**src/rtl/coklu_bitlik_seri_toplayici_pkg.sv**
```systemverilog
// Shared types and constants for the digit-serial adder/subtractor.
package coklu_bitlik_seri_toplayici_pkg;

  typedef enum logic [1:0] {
    BOS   = 2'd0,
    TOPLA = 2'd1,
    SONUC = 2'd2
  } durum_t;

  localparam logic TOPLA_MOD = 1'b0;
  localparam logic CIKAR_MOD = 1'b1;

  function automatic int clog2(input int n);
    int w;
    w = 0;
    while ((1 << w) < n) begin
      w = w + 1;
    end
    return w;
  endfunction

endpackage

```
**src/rtl/coklu_bitlik_seri_toplayici_fulladder_zincir.sv**
```systemverilog
// DIGIT-bit combinational ripple chain of one-bit full adders; co_msb_in is
// the carry entering the top bit, used for signed-overflow detection.
module fulladder_zincir #(
  parameter int DIGIT = 1
) (
  input  logic [DIGIT-1:0] a,
  input  logic [DIGIT-1:0] b,
  input  logic             ci,
  output logic [DIGIT-1:0] s,
  output logic             co,
  output logic             co_msb_in
);

  logic [DIGIT:0] c_s;

  assign c_s[0] = ci;

  for (genvar i = 0; i < DIGIT; i++) begin : g_fa
    assign s[i]     = a[i] ^ b[i] ^ c_s[i];
    assign c_s[i+1] = (a[i] & b[i]) | (c_s[i] & (a[i] ^ b[i]));
  end

  assign co        = c_s[DIGIT];
  assign co_msb_in = c_s[DIGIT-1];

endmodule

```
**src/rtl/coklu_bitlik_seri_toplayici.sv**
```systemverilog
// Digit-serial WIDTH-bit adder/subtractor, DIGIT bits per clock, start/ready/valid framed.
// Optional Tasma (signed overflow) output is enabled by defining SERI_TOPLAYICI_TASMA_EN.
module coklu_bitlik_seri_toplayici
  import coklu_bitlik_seri_toplayici_pkg::*;
#(
  parameter int WIDTH = 8,
  parameter int DIGIT = 1
) (
  input  logic             clk,
  input  logic             rst,
  input  logic             Basla,
  input  logic             Cikar,
  input  logic [WIDTH-1:0] A,
  input  logic [WIDTH-1:0] B,
  output logic             Hazir,
  output logic             Gecerli,
  output logic [WIDTH:0]   Cikis
`ifdef SERI_TOPLAYICI_TASMA_EN
  ,
  output logic             Tasma
`endif
);

  localparam int N  = WIDTH / DIGIT;
  localparam int CW = (clog2(N) < 1) ? 1 : clog2(N);

  durum_t           state_q, state_d;
  logic [CW-1:0]    cnt_q, cnt_d;
  logic [WIDTH-1:0] a_q, a_d;
  logic [WIDTH-1:0] b_q, b_d;
  logic [WIDTH-1:0] sum_q, sum_d;
  logic             carry_q, carry_d;
  logic [WIDTH:0]   cikis_q, cikis_d;

  logic [DIGIT-1:0] fa_s;
  logic             fa_co;
  logic             fa_co_msb_in;
  logic [WIDTH-1:0] sum_shift_s;

  fulladder_zincir #(.DIGIT(DIGIT)) u_zincir (
    .a         (a_q[DIGIT-1:0]),
    .b         (b_q[DIGIT-1:0]),
    .ci        (carry_q),
    .s         (fa_s),
    .co        (fa_co),
    .co_msb_in (fa_co_msb_in)
  );

  // New sum digit enters from the top so after N digits the LSB digit sits at bit 0.
  assign sum_shift_s = (sum_q >> DIGIT) | (WIDTH'(fa_s) << (WIDTH - DIGIT));

`ifdef SERI_TOPLAYICI_TASMA_EN
  logic tasma_q, tasma_d;
`else
  logic tasma_unused_s;
  assign tasma_unused_s = fa_co_msb_in;
`endif

  // Next-state and datapath update for the BOS/TOPLA/SONUC sequencer.
  always_comb begin
    state_d = state_q;
    cnt_d   = cnt_q;
    a_d     = a_q;
    b_d     = b_q;
    sum_d   = sum_q;
    carry_d = carry_q;
    cikis_d = cikis_q;
`ifdef SERI_TOPLAYICI_TASMA_EN
    tasma_d = tasma_q;
`endif
    case (state_q)
      BOS: begin
        if (Basla) begin
          a_d     = A;
          b_d     = (Cikar == CIKAR_MOD) ? ~B : B;
          carry_d = (Cikar == TOPLA_MOD) ? 1'b0 : 1'b1;
          cnt_d   = '0;
          state_d = TOPLA;
        end else begin
          state_d = BOS;
        end
      end
      TOPLA: begin
        a_d     = a_q >> DIGIT;
        b_d     = b_q >> DIGIT;
        sum_d   = sum_shift_s;
        carry_d = fa_co;
        if (cnt_q == CW'(N - 1)) begin
          cikis_d = {fa_co, sum_shift_s};
`ifdef SERI_TOPLAYICI_TASMA_EN
          tasma_d = fa_co ^ fa_co_msb_in;
`endif
          state_d = SONUC;
        end else begin
          cnt_d = cnt_q + CW'(1);
        end
      end
      SONUC: begin
        state_d = BOS;
      end
      default: begin
        state_d = BOS;
      end
    endcase
  end

  // State and datapath registers.
  always_ff @(posedge clk or posedge rst) begin
    if (rst) begin
      state_q <= BOS;
      cnt_q   <= '0;
      a_q     <= '0;
      b_q     <= '0;
      sum_q   <= '0;
      carry_q <= 1'b0;
      cikis_q <= '0;
`ifdef SERI_TOPLAYICI_TASMA_EN
      tasma_q <= 1'b0;
`endif
    end else begin
      state_q <= state_d;
      cnt_q   <= cnt_d;
      a_q     <= a_d;
      b_q     <= b_d;
      sum_q   <= sum_d;
      carry_q <= carry_d;
      cikis_q <= cikis_d;
`ifdef SERI_TOPLAYICI_TASMA_EN
      tasma_q <= tasma_d;
`endif
    end
  end

  assign Hazir   = (state_q == BOS);
  assign Gecerli = (state_q == SONUC);
  assign Cikis   = cikis_q;
`ifdef SERI_TOPLAYICI_TASMA_EN
  assign Tasma   = tasma_q;
`endif

endmodule

```
**config.mk**
```make
export PLATFORM = ihp-sg13g2
export DESIGN_NAME = coklu_bitlik_seri_toplayici
export DESIGN_NICKNAME = d
export VERILOG_FILES = /design/src/rtl/coklu_bitlik_seri_toplayici_pkg.sv /design/src/rtl/coklu_bitlik_seri_toplayici_fulladder_zincir.sv /design/src/rtl/coklu_bitlik_seri_toplayici.sv
export SDC_FILE = /design/constraint.sdc
export NUM_CORES = 1
export LEC_CHECK = 0
export BUFFER_PORTS_ARGS = -buffer_cell sg13g2_buf_2
export CORE_MARGIN = 20
export CORE_UTILIZATION = 60
export DETAILED_ROUTE_END_ITERATION = 10
export PLACE_DENSITY = 0.87
export SETUP_SLACK_MARGIN = 0.1
export SLEW_MARGIN = 15
export SYNTH_ARGS = -nofsm -noshare
export SYNTH_HDL_FRONTEND = slang
export SYNTH_SLANG_ARGS = --single-unit
```
**constraint.sdc**
```tcl
create_clock -name clk -period 2.1 [get_ports clk]
set_clock_uncertainty 0.2 [all_clocks]
set_input_delay 0.525 -clock clk [delete_from_list [all_inputs] [get_ports clk]]
set_output_delay 0.525 -clock clk [all_outputs]
set_load 0.01 [all_outputs]
```
# Word-level counts from Yosys, hierarchy flattened
# Cells that the tools add are included.
classes:
  bitwise_logic: 7
  muxes: 14
  n_addsub: 1
  n_eq_ne: 6
  reduce_logical: 5
ops:
  columns: ["cell", "n"]
  rows:
  - ["$pmux 8 s2", 2]
  - ["$mux 8", 3]
  - ["$not 8->8", 1]
  - ["$or 7x8->8", 1]
  - ["$mux 3", 2]
  - ["$ne 2x2->1 const B", 3]
  - ["$pmux 3 s2", 1]
  - ["$pmux 2 s2", 1]
  - ["$reduce_and 2->1", 2]
  - ["$add 3x1->3 const B", 1]
  - ["$eq 3x3->1 const B", 1]
  - ["$mux 1", 3]
  - ["$reduce_and 3->1", 1]
  - ["$and 1x1->1", 2]
  - ["$eq 2x1->1 const B", 1]
  - ["$eq 2x2->1 const B", 1]
  - ["$logic_not 2->1", 1]
  - ["$mux 2", 1]
  - ["$pmux 1 s2", 1]
  - ["$reduce_bool 2->1", 1]
  - ["$xor 1x1->1", 2]
  - ["$or 1x1->1", 1]
totals:
  reg_bits: 39
  inputBits: 20
  out_inout_bits: 11

# Logic depth before layout (Yosys ltp)
# Gate-level depths: netlist of run 1.
logic_depth:
  word_depth: 4
  depth_mapped: 6
  ltp_nobuf: 3

# Cells and area by module
# Synthesis of run 1 repeated with hierarchy kept, for this count alone.
hier_totals:
  cells_unflattened: 160
  area_unflattened_um2: 3192.8
by_module_without_submodules:
  columns: ["module", "cells_per_inst", "instances", "seq_area_each_um2", "area_each_um2"]
  rows:
  - ["coklu_bitlik_seri_toplayici", 154, 1, 1861.6, 3132.9]
  - ["fulladder_zincir", 6, 1, 0.0, 59.9]

# Worst setup path before layout of run 1
# Ideal clock, no wire load.
synth_path:
  path_type: "in2reg"
  startpoint: "input Cikar"
  endpoint: "register b_q[0]"
  arrival_ps: 1000
  n_path_buf: 1
  path_slack_ps: 771
  setup_time_ps: 128
  path_stages: 4
  t_required_ps: 1772
  cell_sequence: "buf_1 xor2_1 a22oi_1 o21ai_1"
synth_via:
  elab_chain_cells: 3
synth_rtl:
  columns: ["item", "line_no", "source"]
  rows:
  - ["from (decl)", "coklu_bitlik_seri_toplayici.sv:12", "input logic Cikar,"]
  - ["$mux 8", "coklu_bitlik_seri_toplayici.sv:75", "b_d = (Cikar == CIKAR_MOD) ? ~B : B;"]
  - ["$mux 8", "coklu_bitlik_seri_toplayici.sv:73", "if (Basla) begin"]
  - ["$pmux 8 s2", "coklu_bitlik_seri_toplayici.sv:71", "case (state_q)"]
  - ["to (signal assigned)", "coklu_bitlik_seri_toplayici.sv:113", "b_q <= '0;"]
  - ["to (signal assigned)", "coklu_bitlik_seri_toplayici.sv:124", "b_q <= b_d;"]
  - ["to (decl)", "coklu_bitlik_seri_toplayici.sv:30", "logic [WIDTH-1:0] b_q, b_d;"]
# No other way between the ends. The select of a mux whose other input is x is not followed.
# A chain may end at the register's enable or synchronous reset.

# Final worst setup path of run 1
layout_path:
  startpoint: "register state_q[1]"
  endpoint: "output Gecerli"
layout_via:
  elab_chain_cells: 1
layout_rtl:
  columns: ["item", "line_no", "source"]
  rows:
  - ["from (decl)", "coklu_bitlik_seri_toplayici.sv:27", "durum_t state_q, state_d;"]
  - ["from (signal assigned)", "coklu_bitlik_seri_toplayici.sv:121", "state_q <= state_d;"]
  - ["$eq 2x2->1", "coklu_bitlik_seri_toplayici.sv:135", "assign Gecerli = (state_q == SONUC);"]
  - ["to (decl)", "coklu_bitlik_seri_toplayici.sv:16", "output logic Gecerli,"]
# No other way between the ends.

==> flow_summary.ini, run 1 <==
[placed_design]
pre_cts_ws_ps = 418.9
gpl.final_weighted_congestion = 0.5029
hpwlAfterDp_mm = 4.189
port-buffer-count = 30

[critical_path]
r2r_cells = 4
cp-end-kind = output pin
critical_path_arrival_ps = 870
worst-setup-path-type = register to output pin
timing.critical_path.fanout_max = 8
critical_path.startpoint = state_q[1]$_DFFE_PP0P_
worstPathRequired_ps = 1370
reg2reg_setup_slack_ps = 670
crit-reg2reg-launch = state_q[1]$_DFFE_PP0P_
critPathLaunchType = register
reg2reg_to = a_q[3]$_DFFE_PP0P_

[final_layout]
final_layout_size_suffix_gt1_share_pct = 22.51
syn_to_final_growth_pct = 12.22
fin_nets = 211
n_antenna_cell = 0

[grt]
wire_length_of_the_first_global_routing_pass_mm = 8.762
initial_antenna_violation_count = 0
grt_start_max_net_pins = 9
grt.total_usage_pct = 6.409
via_count_of_the_first_global_routing_pass = 1322
grt_overflow = 0

[yosys]
yosys.cell_types.count = 19
synthesis.area_per_instance_um2 = 21.96
number_of_cells_produced_by_synthesis = 146
post_synthesis_sequential_area_ratio_pct = 58.07
syn-num-nets = 166
yosysWarningCount = 1
synth_xor_xnor_area_share_pct = 4.528
ys_ff_latch = 38
netlist_top_cells_count = 38 x sg13g2_dfrbpq_1, 30 x sg13g2_mux2_1, 22 x sg13g2_o21ai_1
synth.most_common_cell = sg13g2_dfrbpq_1
synth_compound_area_share_pct = 10.23
synth_comb_area_leader = multiplexers
synth.mux.area_fraction_pct = 16.98
most_common_flop_cell_mapped_by_yosys = sg13g2_dfrbpq_1
synth-simple-area-share_pct = 5.151
synth.cell_area_mm2 = 0.003206
yosys.area.top_type = sg13g2_dfrbpq_1
synth.area.top_cells = sg13g2_dfrbpq_1 58%, sg13g2_mux2_1 17%, sg13g2_o21ai_1 6.2%, sg13g2_xor2_1 3.2%, sg13g2_a22oi_1 3.0%
synth_top_cell_area_share_pct = 58.07

[pwr]
power.ir.vdd_worst_mv = 5.776
p_leak_nw = 108.8
power-per-cell-area_mw_per_mm2 = 745.4

[floorplanning]
floorplan.io_pins = 31
dieArea_mm2 = 0.01279
effective_utilization_at_floorplan_pct = 65.01
core_area_mm2 = 0.004932
x_dimension_of_the_die_um = 113.1
num_tap_cells = 0
core.rowCount = 18
die_h_um = 113.1

[route]
first_pass_drt_iterations = 4
totalWireLength_mm = 5.491
dr.first_iter.drc_count = 120
vias = 1260
wire_per_inst_um = 28.75
antenna_left = 0
drt-vias-per-instance = 6.597
drc_errors = 0

[timing]
period_minus_slack_ps = 1596
worst_slew_pin_slew_ps = 436.5
layout_setup_ws_ps = 503.7
timing.final.hold_violations = 0
setup_violations = 0
report.final.slew_viol_count = 0
fin_crit_sh_pct = 76.02
unrepaired_setup_endpoints_after_global_routing = false
fanout_violations = 0
fmax_mhz = 626.4
maxSlewHeadroom_pct = 82.59
fin_tns_setup_ps = 0

[worst_hold_path]
hold_path.startpoint = b_q[4]$_DFFE_PP0P_
timing.hold.worst.class = register to register
timing.hold.worst_path_depth = 2
min_delay_worst_endpoint = b_q[4]$_DFFE_PP0P_

[cts]
clock_tree_from_tritoncts = done
tritoncts_buffer_count = 9
clk_path_buf_depth = 2
clock_sink_count = 38
clk_pin_slew_worst_paths_ps = 40
cts_setup_buffers = 0
cts.hold.buffers_added = 0
worstSkewPairLatency_ps = 220
h-tree-depth = 3
clk_root_buffer_cell = sg13g2_buf_4
postCtsResizedCells = 0

[run_status]
result_of_the_run = completed

[job]
cap_violations = 0
-- cells by family after synthesis --
kind of cell | Yosys count
compound gates | 34
xor+xnor | 10
buf+inv | 16
flops | 38
mux | 30
simple gates | 18
-- layout by cell type, fill, tap and decap left out --
cell type / Yosys / routed
sg13g2_nor2_1: 5 / 5
sg13g2_dfrbpq_1: 38 / 38
sg13g2_mux2_1: 30 / 30
sg13g2_a22oi_1: 9 / 9
sg13g2_a21oi_1: 2 / 2
sg13g2_nand2b_2: 1 / 1
sg13g2_xor2_1: 7 / 7
sg13g2_nor2b_1: 5 / 5
sg13g2_inv_1: 5 / 7
sg13g2_buf_1: 5 / 13
sg13g2_nand2_1: 4 / 4
sg13g2_buf_4: 0 / 9
sg13g2_o21ai_1: 22 / 22
sg13g2_buf_2: 3 / 32
sg13g2_and4_1: 1 / 1
sg13g2_xnor2_1: 3 / 3
sg13g2_a21o_1: 1 / 1
sg13g2_nor3_1: 1 / 1
sg13g2_nor3_2: 1 / 1
-- how the worst max path moves through the flow --
stage | slack (ps) | to
after detailed placement | 420 | a_q[2]$_DFFE_PP0P_
after global placement | 480 | a_q[2]$_DFFE_PP0P_
final | 500 | Gecerli
after CTS | 510 | Gecerli
after floorplan | 510 | Cikis[0]$_DFFE_PP0P_
after global routing | 450 | Gecerli
-- layout make-up --
class	instances	area (µm²)
Timing Repair Buffer	45	384.7
Fill cell	204	1334
Multi-Input combinational cell	92	1183
Clock buffer	9	130.6
Sequential cell	38	1862
Inverter	5	27.22
Clock inverter	2	10.89
-- per-layer routing --
| layer | GRT usage [%] | wire, µm | vias up |
|---|---|---|---|
| Metal5 | 0 | 0 | - |
| Metal4 | 0 | 158 | 0 |
| Metal3 | 9.073 | 2281 | 33 |
| Metal2 | 17.71 | 3051 | 597 |
| Metal1 | - | - | 630 |
-- critical path: stages, from the launching register on --
cell	delay (ps)
sg13g2_dfrbpq_1	270
sg13g2_buf_1	150
sg13g2_nor2b_1	130
sg13g2_buf_2	110
-- flip-flops by register name (all words and copies together) (netlist names) --
register	cells
Cikis	9
a_q	8
b_q	8
carry_q	1
cnt_q	3
state_q	2
sum_q	7
-- power by group --
| group | internal (W) | switching [W] |
|---|---|---|
| Combinational | 0.000418 | 0.000354 |
| Clock | 0.000160 | 0.000160 |
| Sequential | 0.00145 | 0.000141 |
-- metrics by stage --
step	total power, W	instance area (µm²)	hold WS [ps]	cells	util (%)
finish	0.002682	3598	111.4	191	72.96
CTS	0.002686	3598	111.0	191	72.96
global placement	0.002297	3456	83.06	180	70.09
floorplan	0.002173	3206	69.45	146	-
global route	0.002806	3598	132.2	191	72.96
detailed placement	0.002362	3456	87.72	180	70.09
Power figures use the tool's default switching activity.
==> run 2: changes to the inputs <==
--- a/config.mk
+++ b/config.mk
@@ -5,11 +5,12 @@
 export SDC_FILE = /design/constraint.sdc
 export NUM_CORES = 1
 export LEC_CHECK = 0
+export ABC_AREA = 1
 export BUFFER_PORTS_ARGS = -buffer_cell sg13g2_buf_2
 export CORE_MARGIN = 20
-export CORE_UTILIZATION = 60
+export CORE_UTILIZATION = 56
 export DETAILED_ROUTE_END_ITERATION = 10
-export PLACE_DENSITY = 0.87
+export PLACE_DENSITY = 0.81
 export SETUP_SLACK_MARGIN = 0.1
 export SLEW_MARGIN = 15
 export SYNTH_ARGS = -nofsm -noshare
==> constraint.sdc (replaced) <==
create_clock -name clk -period 1.53 [get_ports clk]
set_clock_uncertainty 0.2 [all_clocks]
set_input_delay 0.3825 -clock clk [delete_from_list [all_inputs] [get_ports clk]]
set_output_delay 0.3825 -clock clk [all_outputs]
set_load 0.01 [all_outputs]
==> flow_summary.ini, run 2 <==
[yosys]
synth-simple-area-share_pct = 22.16
ys_ff_latch = 38
synth_comb_area_leader = simple AND/OR/NAND/NOR gates
yosys.cell_types.count = 19
syn-num-nets = 229
yosys.area.top_type = sg13g2_dfrbpq_1
synth.area.top_cells = sg13g2_dfrbpq_1 57%, sg13g2_nand2_1 12%, sg13g2_o21ai_1 7.2%, sg13g2_nor2_1 4.4%, sg13g2_a21oi_1 3.9%
synth.cell_area_mm2 = 0.003291
number_of_cells_produced_by_synthesis = 209
most_common_flop_cell_mapped_by_yosys = sg13g2_dfrbpq_1
post_synthesis_sequential_area_ratio_pct = 56.56
netlist_top_cells_count = 53 x sg13g2_nand2_1, 38 x sg13g2_dfrbpq_1, 26 x sg13g2_o21ai_1
synth_top_cell_area_share_pct = 56.56
yosysWarningCount = 1
synth_compound_area_share_pct = 11.03
synth.mux.area_fraction_pct = 0
synthesis.area_per_instance_um2 = 15.75
synth.most_common_cell = sg13g2_nand2_1
synth_xor_xnor_area_share_pct = 3.528

[grt]
initial_antenna_violation_count = 0
grt_start_max_net_pins = 9
grt.total_usage_pct = 5.759
via_count_of_the_first_global_routing_pass = 1521
grt_overflow = 0
wire_length_of_the_first_global_routing_pass_mm = 8.755

[timing]
setup_violations = 0
timing.final.hold_violations = 0
worst_slew_pin_slew_ps = 393.0
fin_crit_sh_pct = 79.96
fin_tns_setup_ps = 0
report.final.slew_viol_count = 0
period_minus_slack_ps = 1223
fmax_mhz = 817.4
unrepaired_setup_endpoints_after_global_routing = false
fanout_violations = 0
maxSlewHeadroom_pct = 84.32
hold_ws_ps = 90.61

[critical_path]
timing.critical_path.slowest_cell_delay_ps = 230
worst-setup-path-type = register to output pin
crit_chain = inv_4 -> nor2_1 -> buf_2
reg2reg_to = a_q[5]$_DFFE_PP0P_
critPathLaunchType = register
timing.critical_path.fanout_max = 4
r2r_cells = 5
critical_path_arrival_ps = 640
critical_path.slowest_cell = sg13g2_dfrbpq_1
crit-reg2reg-launch = state_q[0]$_DFFE_PP0P_
reg2reg_setup_slack_ps = 330
capture_point_of_the_critical_path = Gecerli
worstPathRequired_ps = 950
crit_family = flip-flops
worstSetupPathDepth = 3
cp.buffers_inverters = 2
critical_path.startpoint = state_q[1]$_DFFE_PP0P_
cp-end-kind = output pin

[placed_design]
port-buffer-count = 30
gpl.final_weighted_congestion = 0.4918
hpwlAfterDp_mm = 4.091
post_dp_cell_area_mm2 = 0.003629

[cts]
postCtsResizedCells = 0
clk_path_buf_depth = 2
h-tree-depth = 3
cts.hold.buffers_added = 0
worstSkewPairLatency_ps = 220
clk_root_buffer_cell = sg13g2_buf_4
clk_pin_slew_worst_paths_ps = 40
tritoncts_buffer_count = 9
cts_setup_buffers = 0
clock_tree_from_tritoncts = done
clock_sink_count = 38

[route]
drc_errors = 0
first_pass_drt_iterations = 4
dr.first_iter.drc_count = 58
drt-vias-per-instance = 5.370
wire_per_inst_um = 20.07
vias = 1407
totalWireLength_mm = 5.259
antenna_left = 0

[floorplanning]
core_area_mm2 = 0.005481
effective_utilization_at_floorplan_pct = 60.05
core.rowCount = 19
num_tap_cells = 0
die_h_um = 116.7
x_dimension_of_the_die_um = 116.7
floorplan.io_pins = 31
dieArea_mm2 = 0.01361

[pwr]
power.share.sequential_pct = 59.9
power-per-cell-area_mw_per_mm2 = 942.1
power.switching_w = 0.0009422
power.ir.vdd_worst_mv = 14.47
intPower_w = 0.002610
power_switching_share_pct = 26.53
p_leak_nw = 124.3
fin_total_pwr_w = 0.003552
p_comb_share_pct = 27.8
clk_network_pwr_share_pct = 12.3

[job]
cap_violations = 0

[final_layout]
n_antenna_cell = 0
post-route-cell-area_mm2 = 0.003770
ff_latch_area_mm2 = 0.001862
multi_input_area_mm2 = 0.001208
largest_register_ffs = 9
fin_nets = 282
syn_to_final_growth_pct = 14.55
commonest_cells_after_routing_fill_and_taps_aside = 53 x sg13g2_nand2_1, 38 x sg13g2_dfrbpq_1, 31 x sg13g2_buf_2
fillers = 276
final_layout_size_suffix_gt1_share_pct = 18.70
mostFrequentLayoutCell = sg13g2_nand2_1

[run_status]
result_of_the_run = completed

[worst_hold_path]
timing.hold.worst.class = register to register
timing.hold.worst_path_depth = 2
[run 2: worst min-delay path: stages (launching register included)]
cell,delay (ps)
sg13g2_dfrbpq_1,180
sg13g2_nand2_1,40
sg13g2_o21ai_1,40
[run 2: cells by family after synthesis]
kind of cell    count (synthesis)
buf+inv                        29
compound gates                 40
flops                          38
simple gates                   94
xor+xnor                        8
[run 2: area by class of cell]
type,count,share of cell area [%]
sequential,38,49.37
multi-input combinational,142,32.05
timing repair buffer,50,11.55
clock buffer,9,3.465
inverter,21,3.272
clock inverter,2,0.2887
[run 2: power by group through the flow]
stage | sequential [W] | combinational (W) | clock [W]
2_1_floorplan | 0.00213 | 0.000686 | 0
3_3_place_gp | 0.00213 | 0.000964 | 0
3_5_place_dp | 0.00214 | 0.000992 | 0
4_1_cts | 0.00213 | 0.000997 | 0.000447
5_1_grt | 0.00216 | 0.00114 | 0.000486
6_report | 0.00213 | 0.000988 | 0.000435
[run 2: stage by stage]
| stage | std cells | util [%] | setup slack [ps] |
|---|---|---|---|
| 6_report | 262 | 68.79 | 306.6 |
| 3_3_place_gp | 251 | 66.20 | 250.1 |
| 4_1_cts | 262 | 68.79 | 294.6 |
| 3_5_place_dp | 251 | 66.20 | 224.9 |
| 2_1_floorplan | 209 | - | 413.9 |
| 5_1_grt | 262 | 68.79 | 226.4 |
[run 2: worst min path at each step]
stage	startpoint	endpoint	slack [ps]
after floorplan	sum_q[2]$_DFFE_PP0P_	sum_q[2]$_DFFE_PP0P_	70
after global placement	sum_q[2]$_DFFE_PP0P_	sum_q[2]$_DFFE_PP0P_	80
after detailed placement	sum_q[2]$_DFFE_PP0P_	sum_q[2]$_DFFE_PP0P_	80
after CTS	sum_q[2]$_DFFE_PP0P_	sum_q[2]$_DFFE_PP0P_	90
after global routing	sum_q[2]$_DFFE_PP0P_	sum_q[2]$_DFFE_PP0P_	110
final	sum_q[2]$_DFFE_PP0P_	sum_q[2]$_DFFE_PP0P_	90
[run 2: per-layer routing]
layer	share of wire, %	track usage (%)	routed length, µm
Metal2	55	15.43	2914
Metal3	43	8.512	2257
Metal4	1.7	0	87
Metal5	0	0	0
